[src/rtl/uart_pkg.sv]
// rtl/uart_pkg.sv - shared types and constants for the UART receive path
// Contents: parity_sel encodings, receiver FSM states, FIFO entry flag
// layout and the minimum legal baudrate.
package uart_pkg;

  typedef enum logic [1:0] {
    PAR_NONE     = 2'b00,
    PAR_EVEN     = 2'b01,
    PAR_ODD      = 2'b10,
    PAR_NONE_ALT = 2'b11
  } parity_e;

  typedef enum logic [2:0] {
    ST_IDLE,
    ST_START,
    ST_DATA,
    ST_PARITY,
    ST_STOP1,
    ST_STOP2,
    ST_BRK_WAIT
  } rx_state_e;

  // FIFO entry = {rx_flags_t, data[DATA_W-1:0]}
  typedef struct packed {
    logic brk;
    logic parity_err;
    logic frame_err;
  } rx_flags_t;

  localparam int unsigned ENTRY_FLAG_W = 3;
  localparam int unsigned BAUD_MIN     = 3;

  function automatic logic parity_enabled(input parity_e sel);
    return (sel == PAR_EVEN) || (sel == PAR_ODD);
  endfunction

endpackage

[src/rtl/uart_rx_fifo.sv]
// rtl/uart_rx_fifo.sv - first-word-fall-through receive FIFO with level output
// Ports: clk_i/reset_i (sync, active high); push_i/wdata_i write side;
// pop_i/rdata_o/valid_o read side (head visible while valid_o);
// full_o and level_o report occupancy.
module uart_rx_fifo #(
  parameter int unsigned WIDTH = 11,
  parameter int unsigned DEPTH = 16
) (
  input  logic                     clk_i,
  input  logic                     reset_i,
  input  logic                     push_i,
  input  logic [WIDTH-1:0]         wdata_i,
  input  logic                     pop_i,
  output logic [WIDTH-1:0]         rdata_o,
  output logic                     valid_o,
  output logic                     full_o,
  output logic [$clog2(DEPTH):0]   level_o
);

  localparam int unsigned AW = $clog2(DEPTH);
  localparam int unsigned LW = AW + 1;

  logic [WIDTH-1:0] mem_q [DEPTH];
  logic [AW-1:0]    wptr_q, rptr_q;
  logic [LW-1:0]    count_q;
  logic             do_push, do_pop;

  assign valid_o = (count_q != '0);
  assign full_o  = (count_q == LW'(DEPTH));
  assign do_pop  = pop_i && valid_o;
  // A full FIFO still accepts a write when the head is popped in the same cycle.
  assign do_push = push_i && (!full_o || do_pop);
  // Head is forced to zero while empty so outputs read 0 after reset.
  assign rdata_o = valid_o ? mem_q[rptr_q] : '0;
  assign level_o = count_q;

  always_ff @(posedge clk_i) begin
    if (do_push) begin
      mem_q[wptr_q] <= wdata_i;
    end
  end

  always_ff @(posedge clk_i) begin
    if (reset_i) begin
      wptr_q  <= '0;
      rptr_q  <= '0;
      count_q <= '0;
    end else begin
      if (do_push) wptr_q <= wptr_q + 1'b1;
      if (do_pop)  rptr_q <= rptr_q + 1'b1;
      case ({do_push, do_pop})
        2'b10:   count_q <= count_q + 1'b1;
        2'b01:   count_q <= count_q - 1'b1;
        default: count_q <= count_q;
      endcase
    end
  end

endmodule

[src/rtl/uart_rx_ctrl.sv]
// rtl/uart_rx_ctrl.sv - parametrised UART receiver with status-tagged FWFT FIFO
// Ports: mclk/reset (sync, active high); baudrate/parity_sel/stop_sel
// frame config, latched at each start edge; rx_en enable; rxd serial in;
// rd_en pops the head; rdata/rframe_err/rparity_err/rbreak/rvalid head
// entry; fifo_level occupancy; overrun sticky drop flag with clr_overrun;
// rx_busy FSM not idle.
module uart_rx_ctrl
  import uart_pkg::*;
#(
  parameter int unsigned DATA_W      = 8,
  parameter int unsigned FIFO_DEPTH  = 16,
  parameter int unsigned BAUD_W      = 16,
  parameter int unsigned SYNC_STAGES = 2
) (
  input  logic                          mclk,
  input  logic                          reset,
  input  logic [BAUD_W-1:0]             baudrate,
  input  logic [1:0]                    parity_sel,
  input  logic                          stop_sel,
  input  logic                          rx_en,
  input  logic                          rxd,
  input  logic                          rd_en,
  output logic [DATA_W-1:0]             rdata,
  output logic                          rframe_err,
  output logic                          rparity_err,
  output logic                          rbreak,
  output logic                          rvalid,
  output logic [$clog2(FIFO_DEPTH):0]   fifo_level,
  output logic                          overrun,
  input  logic                          clr_overrun,
  output logic                          rx_busy
);

  localparam int unsigned EW    = DATA_W + ENTRY_FLAG_W;
  localparam int unsigned BIT_W = $clog2(DATA_W);

  // Input synchroniser and falling-edge detect; the detect is registered
  // so the FSM sees a clean one-cycle pulse.
  logic [SYNC_STAGES-1:0] sync_q;
  logic                   edge_q, fall_q, rxd_s;

  assign rxd_s = sync_q[SYNC_STAGES-1];

  always_ff @(posedge mclk) begin
    if (reset) begin
      sync_q <= '1;
      edge_q <= 1'b1;
      fall_q <= 1'b0;
    end else begin
      sync_q <= {sync_q[SYNC_STAGES-2:0], rxd};
      edge_q <= rxd_s;
      fall_q <= edge_q & ~rxd_s;
    end
  end

  rx_state_e         state_q, state_d;
  logic [BAUD_W-1:0] cnt_q, cnt_d, baud_q, baud_d;
  logic [BIT_W-1:0]  bit_q, bit_d;
  logic [DATA_W-1:0] data_q, data_d;
  logic              par_bit_q, par_bit_d;
  logic              stop_err_q, stop_err_d;
  parity_e           psel_q, psel_d;
  logic              stop2_q, stop2_d;
  logic              push_q, push_d;
  logic [EW-1:0]     entry_q, entry_d;
  logic              mid, bnd, par_err, is_break;

  assign mid = (cnt_q == (baud_q >> 1));
  assign bnd = (cnt_q == baud_q);
  assign par_err  = parity_enabled(psel_q) &&
                    ((^data_q ^ par_bit_q) != (psel_q == PAR_ODD));
  // Evaluated at the STOP1 sample: everything seen so far was low.
  assign is_break = (data_q == '0) && !rxd_s &&
                    (!parity_enabled(psel_q) || !par_bit_q);

  always_comb begin
    state_d    = state_q;
    cnt_d      = bnd ? '0 : cnt_q + 1'b1;
    bit_d      = bit_q;
    data_d     = data_q;
    par_bit_d  = par_bit_q;
    stop_err_d = stop_err_q;
    baud_d     = baud_q;
    psel_d     = psel_q;
    stop2_d    = stop2_q;
    push_d     = 1'b0;
    entry_d    = entry_q;

    case (state_q)
      ST_IDLE: begin
        cnt_d = '0;
        if (fall_q && rx_en) begin
          baud_d  = (baudrate < BAUD_W'(BAUD_MIN)) ? BAUD_W'(BAUD_MIN) : baudrate;
          psel_d  = parity_e'(parity_sel);
          stop2_d = stop_sel;
          state_d = ST_START;
        end
      end
      ST_START: begin
        if (mid && rxd_s) begin
          state_d = ST_IDLE;
        end else if (bnd) begin
          bit_d   = '0;
          state_d = ST_DATA;
        end
      end
      ST_DATA: begin
        if (mid) data_d = {rxd_s, data_q[DATA_W-1:1]};
        if (bnd) begin
          if (bit_q == BIT_W'(DATA_W - 1)) begin
            state_d = parity_enabled(psel_q) ? ST_PARITY : ST_STOP1;
          end else begin
            bit_d = bit_q + 1'b1;
          end
        end
      end
      ST_PARITY: begin
        if (mid) par_bit_d = rxd_s;
        if (bnd) state_d = ST_STOP1;
      end
      ST_STOP1: begin
        if (mid) begin
          if (is_break) begin
            push_d  = 1'b1;
            entry_d = {1'b1, 1'b0, 1'b1, {DATA_W{1'b0}}};
            state_d = ST_BRK_WAIT;
          end else if (stop2_q) begin
            stop_err_d = ~rxd_s;
          end else begin
            push_d  = 1'b1;
            entry_d = {1'b0, par_err, ~rxd_s, data_q};
            state_d = ST_IDLE;
          end
        end else if (bnd) begin
          state_d = ST_STOP2;
        end
      end
      ST_STOP2: begin
        if (mid) begin
          push_d  = 1'b1;
          entry_d = {1'b0, par_err, stop_err_q | ~rxd_s, data_q};
          state_d = ST_IDLE;
        end
      end
      ST_BRK_WAIT: begin
        if (rxd_s) state_d = ST_IDLE;
      end
      default: state_d = ST_IDLE;
    endcase

    // Disabling the receiver drops whatever frame is in progress.
    if (!rx_en) begin
      state_d = ST_IDLE;
      push_d  = 1'b0;
    end
    if (state_d == ST_IDLE || state_d == ST_BRK_WAIT) cnt_d = '0;
  end

  always_ff @(posedge mclk) begin
    if (reset) begin
      state_q    <= ST_IDLE;
      cnt_q      <= '0;
      bit_q      <= '0;
      data_q     <= '0;
      par_bit_q  <= 1'b0;
      stop_err_q <= 1'b0;
      baud_q     <= BAUD_W'(BAUD_MIN);
      psel_q     <= PAR_NONE;
      stop2_q    <= 1'b0;
      push_q     <= 1'b0;
      entry_q    <= '0;
    end else begin
      state_q    <= state_d;
      cnt_q      <= cnt_d;
      bit_q      <= bit_d;
      data_q     <= data_d;
      par_bit_q  <= par_bit_d;
      stop_err_q <= stop_err_d;
      baud_q     <= baud_d;
      psel_q     <= psel_d;
      stop2_q    <= stop2_d;
      push_q     <= push_d;
      entry_q    <= entry_d;
    end
  end

  logic [EW-1:0] fifo_rd;
  logic          fifo_full, overrun_q;
  rx_flags_t     head_flags;

  uart_rx_fifo #(
    .WIDTH (EW),
    .DEPTH (FIFO_DEPTH)
  ) u_fifo (
    .clk_i   (mclk),
    .reset_i (reset),
    .push_i  (push_q),
    .wdata_i (entry_q),
    .pop_i   (rd_en),
    .rdata_o (fifo_rd),
    .valid_o (rvalid),
    .full_o  (fifo_full),
    .level_o (fifo_level)
  );

  // A write into a full FIFO is lost unless the head leaves in the same cycle.
  always_ff @(posedge mclk) begin
    if (reset) begin
      overrun_q <= 1'b0;
    end else if (push_q && fifo_full && !rd_en) begin
      overrun_q <= 1'b1;
    end else if (clr_overrun) begin
      overrun_q <= 1'b0;
    end
  end

  assign head_flags  = fifo_rd[EW-1:DATA_W];
  assign rdata       = fifo_rd[DATA_W-1:0];
  assign rframe_err  = head_flags.frame_err;
  assign rparity_err = head_flags.parity_err;
  assign rbreak      = head_flags.brk;
  assign overrun     = overrun_q;
  assign rx_busy     = (state_q != ST_IDLE);

endmodule

[config.mk]
export PLATFORM = asap7
export DESIGN_NAME = uart_rx_ctrl
export DESIGN_NICKNAME = d
export VERILOG_FILES = /design/src/rtl/uart_pkg.sv /design/src/rtl/uart_rx_fifo.sv /design/src/rtl/uart_rx_ctrl.sv
export SDC_FILE = /design/constraint.sdc
export NUM_CORES = 1
export LEC_CHECK = 0
export BUFFER_PORTS_ARGS = -buffer_cell BUFx4_ASAP7_75t_R
export CORE_MARGIN = 1.2
export CORE_UTILIZATION = 56
export CORNER = BC
export CTS_CLUSTER_DIAMETER = 40
export CTS_CLUSTER_SIZE = 14
export DETAILED_ROUTE_END_ITERATION = 10
export GPL_ROUTABILITY_DRIVEN = 0
export HOLD_SLACK_MARGIN = 12.0
export PLACE_DENSITY = 0.84
export SLEW_MARGIN = 20
export SYNTH_ARGS = -nofsm -noshare
export SYNTH_HDL_FRONTEND = slang
export SYNTH_SLANG_ARGS = --single-unit
[constraint.sdc]
# times in ps, capacitances in fF
create_clock -name mclk -period 270 [get_ports mclk]
set_input_delay 40.5 -clock mclk [delete_from_list [all_inputs] [get_ports mclk]]
set_output_delay 40.5 -clock mclk [all_outputs]
set_load 3 [all_outputs]
### After elaboration in Yosys (flattened, before gate mapping)

Memories as Yosys holds them, arrays and structs flattened. A register that Yosys moved wholly into a read port is not among the register bits.
Index checks and enable logic that the tools add are counted.

* multiply operators: 0
* $add $sub $neg: 6
* multiplexer cells: 39
* shift operators: 0
* reductions and logical operators: 36
* order comparisons: 1
* bitwise gates (word level): 6
* equal/unequal tests: 23
* divide/modulo/power cells: 0

Operators by type and width (number)
* $mux W11: 5
* $mux W3: 18
* $pmux W11 S2: 1
* $pmux W3 S7: 1
* $add A16 B1 Y16 const B: 1
* $eq A16 B15 Y1: 1
* $eq A16 B16 Y1: 1
* $lt A16 B2 Y1 const B: 1
* $mux W16: 1
* $eq A3 B3 Y1 const B: 5
* $ne A2 B2 Y1 const B: 6
* $pmux W5 S2: 1
* $logic_and A1 B1 Y1: 9
* $add A4 B1 Y4 const B: 2
* $logic_not A8 Y1: 1
* $mux W1: 8
* $mux W4: 2
* $reduce_and A4 Y1: 2
* $reduce_bool A2 Y1: 4
* $reduce_xor A8 Y1: 1
* $eq A3 B2 Y1 const B: 2
* $logic_not A3 Y1: 2
* $pmux W3 S2: 1
* $reduce_and A2 Y1: 3
* other kinds (21): 32

* register bits: 81
* logic and storage cells: 130
* ROM bits: 0
* bits in writable memories: 176
* memories kept: 1
* input bits: 25
* output and inout bits: 19
* bits in latches: 0

Memory list
* u_fifo.mem_q: depth 16, bits a word 11, rd ports 1, clocked after memory_dff 1, write ports 1, RTL line uart_rx_fifo.sv:23 `logic [WIDTH-1:0] mem_q [DEPTH];`

### Depth between registers and ports, before layout

Gate-level depths: netlist (run 1).

* depth in word-level cells: 12
* mapped depth: 11
* mapped depth without buffers: 10

### Cells and area by module

A second synthesis (run 1) with hierarchy kept.

* cell total of the unflattened synthesis: 1463
* area total of the unflattened synthesis: 187.805 sq um

By module, submodules not included
* uart_rx_fifo: cells an instance 1064, instances 1, sequential area each 56.279 sq um, area an instance 133.086 sq um
* uart_rx_ctrl: cells an instance 399, instances 1, sequential area each 19.829 sq um, area an instance 54.719 sq um

### Worst setup path after synthesis (run 1)

No wires, ideal clock.

* path kind: reg2reg
* from: register cnt_q[2]
* to: register cnt_q[10]
* clock period less this slack: 299.3 ps
* data arrival time: 283.9 ps
* library setup time: 15.4 ps
* path buffers: 1
* slack: -29.3 ps
* required time: 254.6 ps
* cell stages (with the launch flop): 10
* path through: DFFHQNx1 > XOR2x2 > OR4x1 > OR5x1 > OR3x2 > OA211x2 > OR3x1 > OAI21x1 > BUFx6f > AND4x2

* longest elaborated chain between the ends: 8
* elaborated cells on any way between the ends: 17
* classes of those cells: add/sub: 1; eq/ne: 3; mux: 9; reduce/logical: 4

Ends and longest elaborated chain
* from (decl): RTL line uart_rx_ctrl.sv:57 `logic [BAUD_W-1:0] cnt_q, cnt_d, baud_q, baud_d;`
* from (signal assigned): RTL line uart_rx_ctrl.sv:174 `cnt_q <= cnt_d;`
* $eq A16 B16 Y1 / $eq A16 B15 Y1 (equally long branches): RTL line uart_rx_ctrl.sv:69, uart_rx_ctrl.sv:68
* $mux W3 (tied with other cells): RTL line uart_rx_ctrl.sv:134 `end else if (bnd) begin`
* $mux W3 (on tied branches): RTL line uart_rx_ctrl.sv:122, uart_rx_ctrl.sv:100
* $pmux W3 S7: RTL line uart_rx_ctrl.sv:89 `case (state_q)`
* $mux W3: RTL line uart_rx_ctrl.sv:152 `if (!rx_en) begin`
* $eq A3 B3 Y1 / $logic_not A3 Y1 (equally long branches): RTL line uart_rx_ctrl.sv:156 `if (state_d == ST_IDLE || state_d == ST_BRK_WAIT) cnt_d = '0;`
* $logic_or A1 B1 Y1: RTL line uart_rx_ctrl.sv:156
* $reduce_or A4 Y1 (no source line)

Several ways; a longest one is shown, not always the timed one.
A chain may end at the register's enable or synchronous reset.

==> flow_metrics.env, run 1 <==
export IMPL_ir_drop_uv=5980
export IMPL_rsz0062_at_grt="yes"
export IMPL_rows=67
export IMPL_cp_top_family="buffers and inverters"
export IMPL_htree_levels=1
export IMPL_top_layer="M5"
export IMPL_startpoint_type="register"
export IMPL_crit_fanout=18
export IMPL_drc=0
export IMPL_syn2layout_area_growth_pct=11.2
export IMPL_viasPerCell=7.91
export IMPL_first_iter_violations=362
export IMPL_final_common_cell="DFFHQNx1"
export IMPL_synth_ff_type="DFFHQNx1"
export IMPL_ys_seq_area_frac=0.404
export IMPL_synth_seq_cells=261
export IMPL_multi_input_area_sq_um=97.5
export IMPL_finalCritPeriodShare=1.19
export IMPL_syn_area_sq_um=188
export IMPL_clkPwrFrac=0.252
export IMPL_post_dp_cell_area_sq_um=196
export IMPL_power_frac_comb=0.339
export IMPL_dp_cells=1603
export IMPL_slew_violations=0
export IMPL_clkTransAtPathRegs_ps=15
export IMPL_grt_pass1_wl_microns=6120
export IMPL_hold_path_class="input pin to register"
export IMPL_crit_type="register to output port"
export IMPL_violations="setup timing"
export IMPL_final_area_sq_um=209
export IMPL_n_fill_cell=1529
export IMPL_final_util=0.634
export IMPL_critical_path_slowest_cell="DFFHQNx3"
export IMPL_fin_nets=1590
export IMPL_slew_limit_headroom=0.562
export IMPL_synth_async_reset_ratio=0
export IMPL_path_cells="BUFx12f > BUFx16f > NAND2x1 > OA211x2 > OR3x1 > AND3x1 > OA21x2 > BUFx4"
export IMPL_end_kind="output port"
export IMPL_crit_arrival_ps=280
export IMPL_hold_viol_final=0
export IMPL_cts_sink_count=261
export IMPL_synthDistinctLibCells=38
export IMPL_cts_max_path_buffers=3
export IMPL_insertion_delay_ps=73
export IMPL_die_area_sq_um=430
export IMPL_antenna_cells=0
export IMPL_synth_warnings=1
export IMPL_track_usage=0.107
export IMPL_cts_root_buffer="BUFx4"
export IMPL_wl_microns=4040
export IMPL_stdcell_count=1706
export IMPL_dp_hpwl_microns=2480
export IMPL_cts_tree="built"
export IMPL_drt_m2_wl_microns=1470
export IMPL_switching_share=0.279
export IMPL_total_power_mw=3.70
export IMPL_finalSetupViolCount=38
export IMPL_synth_avg_cell_area_sq_um=0.129
export IMPL_p_leak_nw=162
export IMPL_drt_wirelength_per_cell_microns=2.37
export IMPL_core_sq_um=330
export IMPL_worstMarginPinSlew_ps=140
export IMPL_grt_max_degree=57
export IMPL_pre_cts_ws_ps=-13.6
export IMPL_max_freq_mhz=3120
export IMPL_cts_buffers=22
export IMPL_timing_final_crit_period_ps=321
export IMPL_path_buf_inv=3
export IMPL_dr_wl_m4_microns=513
export IMPL_cellPowerDensity_nw_per_um2=17700
export IMPL_final_cell_mix="DFFHQNx1, NAND2x1, AND3x1"
export IMPL_fin_ws_ps=-50.5
export IMPL_overflow=0
export IMPL_seq_area_sq_um=76.2
export IMPL_p_seq_frac=0.409
export IMPL_switchingPower_mw=1.03
export IMPL_vias=13500
export IMPL_ant_nets=0
export IMPL_fp_dieH_microns=20.7
export IMPL_internal_power_mw=2.67
export IMPL_synth_nets=1490
export IMPL_run_status="finished with violations"
export IMPL_fp_dieW_microns=20.7
export IMPL_start_util=0.570
export IMPL_grt_pass1_vias=12200
export IMPL_top_level_ports=44
export IMPL_skew_ps=5.98
export IMPL_slowest_delay_ps=58
export IMPL_critPathRequiredTime_ps=230
export IMPL_synthCells=1463
export IMPL_port_buffer_count=43
export IMPL_final_layout_size_suffix_gt1_frac=0.358
export IMPL_max_cap_violations=0
export IMPL_dr_pass1_iters=4
export IMPL_dr_wl_m3_microns=1980
-- what timing repair did --
action | in CTS | in global routing
setup endpoints to repair | 27 | 39
hold endpoints to repair | 29 | 0
setup buffers | 5 | 2
hold buffers | 47 | 0
resized for setup | 29 | 37
pin swaps | 15 | 39
gates cloned | 5 | 12
-- kinds of logic after synthesis --
kind of cell	after synthesis	share of synthesized area
flops	261	0.404
compound gates	372	0.223
fa+ha+maj	2	0.00217
xor+xnor	52	0.0444
buf+inv	261	0.0810
simple gates	515	0.245
-- final cells by class --
type	count	share of cell area
Tap cell	134	0.0187
Clock buffer	33	0.0234
Timing Repair Buffer	198	0.0994
Sequential cell	261	0.364
Multi-Input combinational cell	942	0.466
Inverter	138	0.0288
-- power by group through the flow --
stage               Sequential (mW)  Clock, mW  Combinational, mW
floorplan                      1.57          0              0.813
global placement               1.56          0               1.08
detailed placement             1.56          0               1.09
CTS                            1.51      0.930               1.18
global route                   1.51      0.973               1.29
finish                         1.51      0.932               1.26
-- flip-flops by register name, summed over array words and instances (netlist names), 3 cells and up, named ones only --
| signal | cells |
|---|---|
| bit_q | 3 |
| cnt_q | 16 |
| entry_q | 11 |
| data_q | 8 |
| u_fifo.rptr_q | 4 |
| baud_q | 16 |
| state_q | 3 |
| u_fifo.level_o | 5 |
| u_fifo.wptr_q | 4 |
| u_fifo.mem_q | 176 |
-- path summary, 6_finish.rpt --
| kind | startpoint | to | slack (ps) | cells after the start |
|---|---|---|---|---|
| setup / recovery | register | rdata[6] | -51 | 8 |
| hold / removal | baudrate[10] | baud_q[10] | 18 | 4 |
| hold reg to reg | sync_q[0] | sync_q[1] | 31 | 1 |
| setup reg to reg | baud_q[4] | cnt_q[11] | -10 | 10 |
-- cell usage after synthesis (13+ instances only) --
master    count  share of area
AND3x1      164          0.076
OA211x2     128          0.079
BUFx2       119          0.046
AO21x1       25          0.012
OA21x2       80          0.043
XOR2x2       34          0.029
DFFHQNx1    261           0.40
INVx1       138          0.032
NAND2x1     196          0.091
AOI21x1     121          0.075
XNOR2x2      17          0.014
AND4x2       13         0.0081
AND2x2       25          0.012
OR3x1        63          0.029
-- layer usage --
| metal | up-vias | GRT usage |
|---|---|---|
| M1 | 5158 | - |
| M2 | 7267 | 0.261 |
| M3 | 988 | 0.217 |
| M4 | 84 | 0.0234 |
| M5 | 0 | 0.0163 |
| M6 | 0 | 0 |
| M7 | - | 0 |
-- metrics by stage --
stage	setup TNS (ps)	hold slack, ps
2_1_floorplan	-336	30.4
3_3_place_gp	-165	30.7
3_5_place_dp	-203	31.2
4_1_cts	-685	15.1
5_1_grt	-925	13.7
6_report	-725	17.7
-- worst register-to-register path, stage delays in order (launching register included) --
cell	delay, ps
DFFHQNx1	43
BUFx3	17
XOR2x2	19
OR4x1	24
OR5x1	30
OR3x2	30
OA21x2	18
OR3x2	29
OAI21x1	17
BUFx6f	19
AND4x2	26
No activity file was read; power rests on OpenSTA's default activity.
==> run 2: changes to the inputs <==
MAX_ROUTING_LAYER = M5   (was unset)
PLACE_DENSITY = 0.87   (was 0.84)
==> run 2 against run 1 <==
Compared with the run above:
- first-iteration DRC count increased by 30%
- register-to-register slack got worse by 3 ps
- clock power about the same
- clock-buffer cell count unchanged
- the run still ends with setup timing unresolved
- core utilization increased by 0.084 points
- via count decreased by 0.81%
- worst hold slack got worse by 1.4 ps
- clock skew increased by 0.19 ps
- largest cell class unchanged
==> flow_metrics.env, run 2 (synthesis gave the netlist of run 1 again) <==
export IMPL_max_freq_mhz=3110
export IMPL_hold_viol_final=0
export IMPL_pre_cts_ws_ps=-15.1
export IMPL_grt_busiest_layer="M2"
export IMPL_clkTransAtPathRegs_ps=15
export IMPL_cts_max_path_buffers=3
export IMPL_htree_levels=1
export IMPL_start_util=0.570
export IMPL_fin_nets=1588
export IMPL_largest_register="u_fifo.mem_q"
export IMPL_critical_path_slowest_cell="DFFHQNx3"
export IMPL_run_status="finished with violations"
export IMPL_drt_wirelength_per_cell_microns=2.33
export IMPL_track_usage=0.136
export IMPL_syn2layout_area_growth_pct=11.3
export IMPL_insertion_delay_ps=73
export IMPL_cts_root_buffer="BUFx4"
export IMPL_slew_violations=0
export IMPL_cp_top_family="buffers and inverters"
export IMPL_startpoint_type="register"
export IMPL_final_layout_size_suffix_gt1_frac=0.364
export IMPL_fp_dieW_microns=20.7
export IMPL_switching_share=0.279
export IMPL_switchingPower_mw=1.04
export IMPL_first_iter_violations=471
export IMPL_finalCritPeriodShare=1.19
export IMPL_fin_ws_ps=-52.0
export IMPL_worst_path_most_repeated_cell="BUFx12f"
export IMPL_rr_worst_depth=10
export IMPL_crit_end="rdata[3]"
export IMPL_max_cap_violations=0
export IMPL_core_sq_um=330
export IMPL_skew_ps=6.17
export IMPL_fin_setup_tns_ps=-685
export IMPL_gr_usage_m2=0.255
export IMPL_p_leak_nw=162
export IMPL_final_cell_mix="DFFHQNx1, NAND2x1, AND3x1"
export IMPL_antenna_cells=0
export IMPL_worst_hold_slack_ps=16.3
export IMPL_cts_tree="built"
export IMPL_port_buffer_count=43
export IMPL_grt_m4_usage=0.0193
export IMPL_ant_nets=0
export IMPL_top_level_ports=44
export IMPL_power_frac_comb=0.340
export IMPL_wl_microns=3970
export IMPL_finalSetupViolCount=27
export IMPL_internal_power_mw=2.67
export IMPL_path_cells="BUFx12f > BUFx12f > NAND2x1 > OA211x2 > OR3x1 > AND3x1 > OA21x2 > BUFx4"
export IMPL_overflow=0
export IMPL_ir_drop_uv=7130
export IMPL_grt_max_degree=57
export IMPL_largestRegisters="u_fifo.mem_q (176), baud_q (16), cnt_q (16)"
export IMPL_r2r_start="cnt_q[0]"
export IMPL_ff2ff_setup_slack_ps=-12
export IMPL_rsz0062_at_grt="yes"
export IMPL_crit_type="register to output port"
export IMPL_timing_final_crit_period_ps=322
export IMPL_die_area_sq_um=430
export IMPL_clkPwrFrac=0.251
export IMPL_dp_hpwl_microns=2520
export IMPL_worst_r2r_endpoint="cnt_q[12]"
export IMPL_final_common_cell="DFFHQNx1"
export IMPL_cts_buffers=22
export IMPL_use_m3=0.218
export IMPL_grt_pass1_vias=12000
export IMPL_rows=67
export IMPL_end_kind="output port"
export IMPL_path_buf_inv=3
export IMPL_path_depth=8
export IMPL_grt_pass1_wl_microns=6020
export IMPL_drc=0
export IMPL_slowest_delay_ps=57
export IMPL_fp_dieH_microns=20.7
export IMPL_final_area_sq_um=210
export IMPL_post_dp_cell_area_sq_um=196
export IMPL_viasPerCell=7.86
export IMPL_hold_path_class="input pin to register"
export IMPL_violations="setup timing"
export IMPL_slew_limit_headroom=0.595
export IMPL_cts_sink_count=261
export IMPL_total_power_mw=3.71
export IMPL_worstMarginPinSlew_ps=130
export IMPL_crit_fanout=16
export IMPL_cellPowerDensity_nw_per_um2=17700
export IMPL_p_seq_frac=0.408
export IMPL_crit_arrival_ps=281
export IMPL_n_fill_cell=1481
export IMPL_largest_reg_flops=176
export IMPL_dr_pass1_iters=4
export IMPL_vias=13400
export IMPL_critPathRequiredTime_ps=230
-- run 2: cell types whose count changed in the layout (fill, tap and decap cells not counted), sizes merged --
cell	previous run	this run
BUF	231	229
-- run 2: worst min-delay path, cell delays in order --
cell,delay (ps)
BUFx2,10
BUFx4,17
BUFx2,13
OA211x2,21
-- run 2: stage by stage --
stage,util,std cells
floorplan,-,1463
global placement,0.594,1608
detailed placement,0.594,1608
CTS,0.622,1691
global route,0.635,1704
finish,0.635,1704
-- run 2: worst min path at each step --
stage / start / endpoint / cells after the start
global placement: sync_q[0] / sync_q[1] / 1
global route: baudrate[2] / baud_q[2] / 4
detailed placement: sync_q[0] / sync_q[1] / 1
CTS: rx_en / state_q[1] / 4
finish: baudrate[2] / baud_q[2] / 4
floorplan: sync_q[0] / sync_q[1] / 1
-- run 2: layout make-up --
| cell class | count | area (sq um) | area share |
|---|---|---|---|
| clock buffer | 33 | 4.90 | 0.0234 |
| multi-input combinational | 942 | 97.9 | 0.467 |
| inverter | 138 | 6.04 | 0.0288 |
| sequential | 261 | 76.2 | 0.364 |
| timing repair buffer | 196 | 20.6 | 0.0983 |
| tap | 134 | 3.91 | 0.0186 |
-- run 2: timing repair --
item / in CTS / in global routing
gates resized for setup: 22 / 43
setup endpoints to repair: 27 / 48
cloned: 4 / 10
pin swaps: 25 / 41
hold endpoints to repair: 29 / 1
hold buffers: 46 / 1
setup buffers: 0 / 2
-- run 2: per-layer routing --
| metal | wire [microns] | vias up | part of all wire |
|---|---|---|---|
| M7 | 0 | - | 0 |
| M6 | 0 | 0 | 0 |
| M5 | 62 | 0 | 0.016 |
| M4 | 462 | 64 | 0.12 |
| M3 | 1970 | 869 | 0.50 |
| M2 | 1470 | 7301 | 0.37 |
| M1 | - | 5153 | - |
-- run 2: power groups by stage --
stage / sequential (mW) / clock, mW / combinational, mW
global route: 1.51 / 0.973 / 1.30
floorplan: 1.57 / 0 / 0.813
detailed placement: 1.56 / 0 / 1.10
finish: 1.51 / 0.933 / 1.26
CTS: 1.51 / 0.932 / 1.16
global placement: 1.56 / 0 / 1.09
==> run 3: changes to the inputs <==
CORE_MARGIN = unset   (was 1.2)
==> run 3 against run 2 <==
Compared with the run above:
- the run still ends with setup timing unresolved
- combinational power is essentially flat
- sequential share of layout area grew 0.062 points
- global-route usage grew 1.1 points
- maximum frequency shrank 0.91%
- die area shrank 3.8%
- total power is essentially flat
- cell count is essentially flat
- core utilization shrank 0.31 points
- sequential cell count is the same
- critical path type unchanged
- highest routed layer unchanged
==> flow_metrics.env, run 3 (synthesis gave the netlist of run 1 again) <==
export IMPL_startpoint_type="register"
export IMPL_largest_reg_flops=176
export IMPL_top_level_ports=44
export IMPL_dr_wl_m3_microns=2030
export IMPL_ir_drop_uv=6390
export IMPL_rows=67
export IMPL_wl_microns=4040
export IMPL_final_common_cell="DFFHQNx1"
export IMPL_skew_ps=6.39
export IMPL_core_sq_um=331
export IMPL_cts_tree="built"
export IMPL_hold_path_class="input pin to register"
export IMPL_finalCritPeriodShare=1.20
export IMPL_grt_pass1_wl_microns=6160
export IMPL_grt_pass1_vias=12400
export IMPL_critPathRequiredTime_ps=230
export IMPL_max_freq_mhz=3080
export IMPL_fp_dieH_microns=20.3
export IMPL_cellPowerDensity_nw_per_um2=17700
export IMPL_cts_buffers=22
export IMPL_final_layout_size_suffix_gt1_frac=0.356
export IMPL_start_util=0.568
export IMPL_holdPathEnd="baud_q[1]"
export IMPL_run_status="finished with violations"
export IMPL_crit_arrival_ps=284
export IMPL_final_cell_mix="DFFHQNx1, NAND2x1, AND3x1"
export IMPL_fp_dieW_microns=20.3
export IMPL_rsz0062_at_grt="yes"
export IMPL_drt_m2_wl_microns=1430
export IMPL_syn2layout_area_growth_pct=11.1
export IMPL_ant_nets=0
export IMPL_rr_worst_depth=9
export IMPL_overflow=0
export IMPL_port_buffer_count=43
export IMPL_crit_fanout=8
export IMPL_fin_ws_ps=-54.9
export IMPL_gr_usage_m2=0.272
export IMPL_grt_max_degree=57
export IMPL_dr_wl_m4_microns=503
export IMPL_post_dp_cell_area_sq_um=195
export IMPL_r2r_start="cnt_q[2]"
export IMPL_vias=13700
export IMPL_hold_path_startpoint="baudrate[1]"
export IMPL_grt_busiest_layer="M2"
export IMPL_viasPerCell=8.05
export IMPL_worst_r2r_endpoint="cnt_q[15]"
export IMPL_slew_limit_headroom=0.559
export IMPL_fin_nets=1587
export IMPL_worstMarginPinSlew_ps=141
export IMPL_antenna_cells=0
export IMPL_final_area_sq_um=209
export IMPL_die_area_sq_um=413
export IMPL_cts_root_buffer="BUFx4"
export IMPL_cts_sink_count=261
export IMPL_htree_levels=1
export IMPL_dp_hpwl_microns=2480
export IMPL_hold_viol_final=0
export IMPL_drt_wirelength_per_cell_microns=2.37
export IMPL_insertion_delay_ps=73
export IMPL_timing_final_crit_period_ps=325
export IMPL_cts_max_path_buffers=3
export IMPL_crit_type="register to output port"
export IMPL_slew_violations=0
export IMPL_grt_m4_usage=0.0187
export IMPL_dr_pass1_iters=4
export IMPL_ff2ff_setup_slack_ps=-17
export IMPL_pre_cts_ws_ps=-18.0
export IMPL_multi_input_area_sq_um=97.4
export IMPL_p_leak_nw=162
export IMPL_use_m3=0.239
export IMPL_n_fill_cell=1508
export IMPL_hold_depth=4
export IMPL_first_iter_violations=466
export IMPL_violations="setup timing"
export IMPL_largestRegisters="u_fifo.mem_q (176), baud_q (16), cnt_q (16)"
export IMPL_max_cap_violations=0
export IMPL_drc=0
export IMPL_clkTransAtPathRegs_ps=15
export IMPL_track_usage=0.147
export IMPL_largest_register="u_fifo.mem_q"
export IMPL_finalSetupViolCount=36
export IMPL_end_kind="output port"
export IMPL_seq_area_sq_um=76.2
==> run 3: cell count changes in the layout (fill, tap and decap cells not counted), sizes merged <==
cell	change
BUF	-1
==> run 3: worst max path at each step <==
stage,startpoint,to,cells past startpoint
3_5_place_dp,baud_q[1],cnt_q[7],9
5_1_grt,register,rdata[7],8
3_3_place_gp,baud_q[1],cnt_q[0],9
6_report,register,rdata[7],8
2_1_floorplan,cnt_q[0],cnt_q[10],10
4_1_cts,register,rdata[2],7
==> run 3: area by class of cell <==
cell class	instances	area share
clock buffer	33	0.0234
inverter	138	0.0289
sequential	261	0.364
tap	134	0.0187
multi-input combinational	942	0.466
timing repair buffer	195	0.0992
==> run 3: critical path, stage by stage (launching register included) <==
cell	delay, ps
DFFHQNx3	64
BUFx12f	21
BUFx6f	17
NAND2x1	6
OA211x2	25
OR3x1	23
AND3x1	17
OA21x2	18
BUFx4f	14
==> run 3: per-stage QoR <==
stage / util / cells / total power, mW / hold slack, ps / TNS (ps)
after global routing: 0.631 / 1703 / 3.79 / 11.6 / -1025
final: 0.631 / 1703 / 3.71 / 16.2 / -811
after floorplan: - / 1463 / 2.38 / 30.4 / -336
after detailed placement: 0.590 / 1599 / 2.66 / 31.1 / -281
after global placement: 0.590 / 1599 / 2.66 / 31.0 / -187
after CTS: 0.621 / 1687 / 3.61 / 12.3 / -753
==> run 3: per-layer routing <==
| layer | up-vias | share of wire |
|---|---|---|
| M4 | 65 | 0.12 |
| M5 | 0 | 0.019 |
| M1 | 5153 | - |
| M3 | 1008 | 0.50 |
| M6 | 0 | 0 |
| M7 | - | 0 |
| M2 | 7483 | 0.35 |
==> run 3: repair_timing <==
| item | 4_1_cts | 5_1_grt |
|---|---|---|
| setup buffers | 5 | 2 |
| hold endpoints to repair | 27 | 2 |
| hold buffers | 44 | 2 |
| pin swaps | 40 | 33 |
| endpoints found under the setup margin | 28 | 39 |
| cloned | 6 | 12 |
| resized for setup | 22 | 40 |
==> run 3: where the power goes <==
part           switching [mW]  internal (mW)
Sequential             0.0222           1.49
Combinational           0.537          0.731
Clock                   0.472          0.453
